[config.mk]
export PLATFORM = asap7
export DESIGN_NAME = lspc_irq_ctrl
export DESIGN_NICKNAME = d
export VERILOG_FILES = /design/src/rtl/lspc_irq_ctrl.sv
export SDC_FILE = /design/constraint.sdc
export NUM_CORES = 1
export LEC_CHECK = 0
export ABC_CLOCK_PERIOD_IN_PS = 115
export BUFFER_PORTS_ARGS = -buffer_cell BUFx2_ASAP7_75t_R
export CAP_MARGIN = 20
export CORE_AREA = 1.2 1.2 5.3 5.5
export CORNER = BC
export DETAILED_ROUTE_END_ITERATION = 8
export DIE_AREA = 0 0 6.5 6.7
export PLACE_DENSITY = 0.71
export SLEW_MARGIN = 20
export SYNTH_ARGS = -nofsm -noshare
export SYNTH_HDL_FRONTEND = slang
export SYNTH_SLANG_ARGS = --single-unit
[constraint.sdc]
# times in ps, capacitances in fF
create_clock -name CLK_24M -period 115 [get_ports CLK_24M]
set_input_delay 5.75 -clock CLK_24M [delete_from_list [all_inputs] [get_ports CLK_24M]]
set_output_delay 5.75 -clock CLK_24M [all_outputs]
set_load 1 [all_outputs]
[src/rtl/lspc_irq_ctrl.sv]
// LSPC interrupt controller: latches raster/vblank/boot IRQs, drives 68k nIPL and autovector nVPA.
// Optional build macro LSPC_IRQ_STATUS_READ_EN adds registered IRQ_STATUS and the LAST_IACK capture.
module lspc_irq_ctrl #(
    parameter bit          RESET_IRQ_PEND = 1'b1,
    parameter int unsigned VPA_RELEASE    = 1
) (
    input  logic       CLK_24M,
    input  logic       RESET,
    input  logic       TIMER_IRQ,
    input  logic       VBL_IRQ,
    input  logic       ACK_WR,
    input  logic [2:0] ACK_DATA,
    input  logic       IACK,
    input  logic [2:0] IACK_LEVEL,
    input  logic       nAS,
    output logic [2:0] nIPL,
    output logic       nVPA,
    output logic [2:0] IRQ_STATUS
);

    localparam int unsigned PEND_W = 3;
    localparam int unsigned CNT_W  = 3;

    typedef enum logic [1:0] {
        ST_IDLE    = 2'd0,
        ST_VECTOR  = 2'd1,
        ST_RELEASE = 2'd2
    } state_t;

    logic              timer_irq_q, timer_irq_d;
    logic              vbl_irq_q, vbl_irq_d;
    logic [PEND_W-1:0] pend_q, pend_d;
    logic [PEND_W-1:0] pend_set, pend_clr;
    logic [1:0]        level;
    logic [2:0]        nipl_q, nipl_d;
    logic              nvpa_q, nvpa_d;
    state_t            state_q, state_d;
    logic [CNT_W-1:0]  cnt_q, cnt_d;

    // Edge detect and pending latch; pend is {L3,L2,L1}, ACK_DATA bit order is reversed.
    always_comb begin
        timer_irq_d = TIMER_IRQ;
        vbl_irq_d   = VBL_IRQ;
        pend_set    = {1'b0, TIMER_IRQ & ~timer_irq_q, VBL_IRQ & ~vbl_irq_q};
        pend_clr    = ACK_WR ? {ACK_DATA[0], ACK_DATA[1], ACK_DATA[2]} : 3'b000;
        pend_d      = pend_set | (pend_q & ~pend_clr);
    end

    always_comb begin
        level = 2'd0;
        if (pend_q[2]) begin
            level = 2'd3;
        end else if (pend_q[1]) begin
            level = 2'd2;
        end else if (pend_q[0]) begin
            level = 2'd1;
        end
        nipl_d = ~{1'b0, level};
    end

    always_ff @(posedge CLK_24M or posedge RESET) begin
        if (RESET) begin
            timer_irq_q <= 1'b0;
            vbl_irq_q   <= 1'b0;
            pend_q      <= {RESET_IRQ_PEND, 2'b00};
            nipl_q      <= 3'b111;
        end else begin
            timer_irq_q <= timer_irq_d;
            vbl_irq_q   <= vbl_irq_d;
            pend_q      <= pend_d;
            nipl_q      <= nipl_d;
        end
    end

    // Autovector handshake; IACK seen during RELEASE is only honoured once back in IDLE.
    always_comb begin
        state_d = state_q;
        nvpa_d  = nvpa_q;
        cnt_d   = cnt_q;
        case (state_q)
            ST_IDLE: begin
                nvpa_d = 1'b1;
                if (IACK && !nAS) begin
                    state_d = ST_VECTOR;
                    nvpa_d  = 1'b0;
                end
            end
            ST_VECTOR: begin
                nvpa_d = 1'b0;
                if (nAS) begin
                    state_d = ST_RELEASE;
                    nvpa_d  = 1'b1;
                    cnt_d   = '0;
                end
            end
            ST_RELEASE: begin
                nvpa_d = 1'b1;
                if (cnt_q >= CNT_W'(VPA_RELEASE - 1)) begin
                    state_d = ST_IDLE;
                    cnt_d   = '0;
                end else begin
                    cnt_d = cnt_q + CNT_W'(1);
                end
            end
            default: begin
                state_d = ST_IDLE;
                nvpa_d  = 1'b1;
                cnt_d   = '0;
            end
        endcase
    end

    always_ff @(posedge CLK_24M or posedge RESET) begin
        if (RESET) begin
            state_q <= ST_IDLE;
            nvpa_q  <= 1'b1;
            cnt_q   <= '0;
        end else begin
            state_q <= state_d;
            nvpa_q  <= nvpa_d;
            cnt_q   <= cnt_d;
        end
    end

    assign nIPL = nipl_q;
    assign nVPA = nvpa_q;

`ifdef LSPC_IRQ_STATUS_READ_EN
    logic [PEND_W-1:0] status_q, status_d;
    logic [2:0]        last_iack_q, last_iack_d;
    logic              unused_last_iack;

    always_comb begin
        status_d    = pend_q;
        last_iack_d = last_iack_q;
        if (state_q == ST_IDLE && state_d == ST_VECTOR) begin
            last_iack_d = IACK_LEVEL;
        end
    end

    always_ff @(posedge CLK_24M or posedge RESET) begin
        if (RESET) begin
            status_q    <= '0;
            last_iack_q <= 3'b000;
        end else begin
            status_q    <= status_d;
            last_iack_q <= last_iack_d;
        end
    end

    // LAST_IACK has no port; it exists for simulation visibility only.
    assign unused_last_iack = ^last_iack_q;
    assign IRQ_STATUS       = status_q;
`else
    logic unused_iack_level;

    assign unused_iack_level = ^IACK_LEVEL;
    assign IRQ_STATUS        = 3'b000;
`endif

endmodule

After elaboration in Yosys (flattened, before gate mapping)
Index checks and enable logic that the tools add are counted.
- output and inout port bits: 7
- word-level logic and storage cells: 31
- bits in registers: 11
- mux-type cells: 10
- bitwise gates (word level): 8
- reduce and logical (&&, ||, !) cells: 4
- equal/unequal tests: 3
- operators with widths (cell ; number):
    2-bit 2-to-1 mux ; 4
    2-bit != test, second input constant ; 2
    2-bit case mux with 2 select lines ; 1
    3-bit AND ; 1
    1-bit 2-to-1 mux ; 3
    3-bit 2-to-1 mux ; 1
    2-bit inverter with 3-bit output ; 1
    3-bit inverter ; 1
    2-bit by 3-bit OR with 3-bit output ; 1
    1-bit AND ; 2
    2-bit by 1-bit == test with 1-bit output, second input constant ; 1
    2-bit zero test ; 1
    1-bit inverter ; 2
    1-bit case mux with 2 select lines ; 1
    2-bit AND reduction ; 1
    1-bit logical AND ; 1
    1-bit zero test ; 1

Longest topological paths before layout
- word-level depth: 4
- mapped depth: 2

Worst setup path before layout
No wires, ideal clock.
- path type: reg2reg
- start: register state_q[0]
- end: register state_q[0]
- path buffers: 0
- period minus slack after synthesis: 85.3 ps
- required time: 100.2 ps
- cell stages (with the launch flop): 3
- arrival time: 70.5 ps
- setup time: 14.8 ps
- path slack: 29.7 ps
- cells stage by stage: DFFASRHQNx1 -> INVx1 -> OA211x2
- cells in the longest elaborated chain, start to end: 3
- elaborated cells on any way between the ends: 6
- ends and longest elaborated chain (item ; RTL line ; text):
    from (decl) ; 37 ; state_t state_q, state_d;
    from (signal assigned) ; 119 ; state_q <= state_d;
    2-bit by 1-bit == test with 1-bit output or 2-bit zero test (tied branches) ; n/a ;
    2-bit != test (no source line) ; n/a ;
    2-bit AND reduction (no source line) ; n/a ;
Several ways; a longest one is shown, not always the timed one.
A chain may end at the register's enable or synchronous reset.

Worst setup path in the final report
- start: register pend_q[1]
- end: register pend_q[1]
- cells in the longest elaborated chain, start to end: 2
- ends and longest elaborated chain (item ; RTL line ; text):
    from (decl) ; 32 ; logic [PEND_W-1:0] pend_q, pend_d;
    from (signal assigned) ; 65 ; pend_q <= {RESET_IRQ_PEND, 2'b00};
    from (signal assigned) ; 70 ; pend_q <= pend_d;
    3-bit AND ; 46 ; pend_d = pend_set | (pend_q & ~pend_clr);
    2-bit by 3-bit OR with 3-bit output ; 46 ;
    via pend_d[1] ; 32 ;
The timed path passes the listed nets, and every way through them passes these cells.

==> flow_summary.toml <==
[status]
status = "finished with violations"
violations = "hold timing"

[route]
firstDrtPassIters = 4
m4RoutedLength_um = 10
drc = 0
post_drt_via_cell_ratio = 3.869
m3RoutedLength_um = 49
vias = 414
drt_wl_total_um = 104
drt_iter0_drc = 11
route.antenna.remaining_nets = 0
routed_wire_length_per_instance_um = 0.9720
m2_length_um = 34

[clocking]
cts-root-to-sink-buffers = 2
clk_latency_ps = 30
cts_max_level = 1
numCtsBuffers = 3
clock_tree_from_tritoncts = "done"
post_cts.resized_instances = 0
clock-root-buffer = "BUFx2"
numClockSinks = 10
worst_setup_hold_path_clk_slew_ps = 16

[floorplan]
fp.dieArea_um2 = 43.55
die-height_um = 6.700
top_level_ports = 20
floorplan.core_area_um2 = 16.40
die_w_um = 6.500
row_count = 15
initial_standard_cell_utilization_of_the_core_pct = 34.93

[timing]
grt_setup_unrepaired = "no"
share_of_the_cycle_needed_by_the_critical_path_after_routing_pct = 85.84
max_freq_mhz = 10130
final.setup.tns_ps = 0
finalHoldViolCount = 1
fin_skew_ps = 2.195
timing.hold.ws_ps = -0.1280
final_period_minus_worst_setup_slack_ps = 98.71
tightest_slew_ps = 68.19
final-max-slew-violation-count = 0
setup_viol = 0
max_slew_margin_pct = 78.69

[place]
gpl.final_weighted_congestion = 0.4500
place_inst = 85
placement.io_buffers = 12
detailed_place_hpwl_um = 74.50

[setup_path]
worstSetupPathType = "flip-flop to flip-flop"
critical_path_peak_fanout = 3
critical_path_required_ps = 132
ff2ff_setup_slack_ps = 16
reg2regPathDepth = 3
timing.critical_path.from_type = "flip-flop"
crit_path_end_kind = "flip-flop"
critPathArrivalTime_ps = 116
rr_endpoint = "pend_q[1]"
timing.critical_path.from = "pend_q[1]"
rr_startpoint = "pend_q[1]"

[final_layout]
most_frequent_cells_in_the_layout = "BUFx2, TIEHIx1, DFFASRHQNx1, INVx1"
layout-area-overhead-vs-synth_pct = 64.37
layoutNonFillerInstCount = 107
most_common_library_cell_in_the_layout_ignoring_fill_and_taps = "BUFx2"
final_net_count = 91
layout-drive-gt1-share_pct = 50.65
antenna_cells_inserted = 0

[synth]
synth.area.top_cells = "DFFASRHQNx1, AOI21x1, INVx1, BUFx2, AO211x2"
mean_instance_size_in_the_synthesized_netlist_um2 = 0.1637
yosysSeqAreaShare_pct = 66.16
syn_inst_count = 35
netlist_area_um2 = 5.730
synth_cell_type_count = 13
warnings_synthesis = 1
synth_top_cell_by_area = "DFFASRHQNx1"
postSynthRegisterBits = 10
area_share_of_the_largest_cell_type_after_synthesis_pct = 66.16

[power_and_ir_drop]
p_per_area_mw_per_mm2 = 31160
vdd.ir_drop.worst_mv = 5.778
total_leakage_power_uw = 0.003598

[global_routing]
grt_max_degree = 11
grt_pass1_vias = 443
total_grt_overflow = 0
grt_pass1_wl_um = 176
grtUsageTotal_pct = 3.514

[run]
timing.max_cap.violations = 0

[min_path]
min-delay-path-class = "input pin to asynchronous set/reset pin"
==> per-layer routing <==
| layer | global-route usage, % | part of all wire, % | vias to the layer above |
|---|---|---|---|
| M1 | - | - | 170 |
| M2 | 5.647 | 33 | 210 |
| M3 | 6.479 | 47 | 22 |
| M4 | 2.134 | 9.6 | 12 |
| M5 | 3.395 | 11 | 0 |
| M6 | 0 | 0 | 0 |
| M7 | 0 | 0 | - |
==> state kept, by name (all words and copies together) (netlist names) <==
register and cells:
nIPL 2, nVPA 1, pend_q 3, state_q 2, timer_irq_q 1, vbl_irq_q 1
==> worst max-delay path, stage by stage (launching register included) <==
cell and delay, ps:
DFFASRHQNx1 49, AOI21x1 12, BUFx2 14, AO21x1 11
==> power by group <==
group	total, uW	switching (uW)	internal (uW)
registers	120	5.73	114
logic	52.0	22.2	29.8
clock network	122	48.1	73.8
==> what timing repair did <==
action	CTS	global route
setup buffers	0	0
setup endpoints to repair	0	0
endpoints found under the hold margin	18	1
hold buffers	17	1
==> cell families (layout without fill, tap and decap cells) <==
family | count (synthesis) | in the layout | share of synthesized area (%)
buffers and inverters | 13 | 43 | 12.21
flip-flops | 10 | 10 | 66.16
other | 2 | 14 | 1.527
AO/OA/AOI/OAI | 8 | 8 | 17.05
AND/OR/NAND/NOR | 2 | 2 | 3.053
==> per-stage QoR <==
step	total power (uW)	util, %	worst slack, ps	hold WS [ps]	area (um2)
6_report	293.5	57.42	16.29	-0.1280	9.419
5_1_grt	303.7	57.42	12.55	0.6340	9.419
4_1_cts	292.1	56.98	16.30	0.3635	9.346
3_5_place_dp	159.9	47.02	26.48	7.728	7.713
3_3_place_gp	159.0	47.02	28.81	7.778	7.713
2_1_floorplan	146.7	-	29.71	-4.222	6.255
==> area by class of cell <==
| class | instances | area [um2] |
|---|---|---|
| clock buffers | 4 | 0.3937 |
| tie cells | 14 | 0.6124 |
| well taps | 30 | 0.8748 |
| flip-flops and latches | 10 | 3.791 |
| fillers | 81 | 6.984 |
| inverters | 9 | 0.4082 |
| repair buffers | 30 | 2.187 |
| multi-input cells | 10 | 1.152 |
==> how the worst max path moves through the flow <==
| stage | slack [ps] | to | cells after the start |
|---|---|---|---|
| floorplan | 30 | state_q[0] | 2 |
| global placement | 29 | state_q[0] | 2 |
| detailed placement | 26 | state_q[0] | 2 |
| CTS | 16 | pend_q[1] | 3 |
| global route | 13 | pend_q[1] | 3 |
| finish | 16 | pend_q[1] | 3 |
==> synthesized netlist by cell type <==
cell	n
AND2x2	1
AND3x1	1
AO211x2	1
AO21x1	2
AOI21x1	3
BUFx2	4
DFFASRHQNx1	10
INVx1	8
INVx2	1
OA211x2	1
OA21x2	1
TIEHIx1	1
TIELOx1	1
Note: power is estimated with default switching activity, not from simulation.
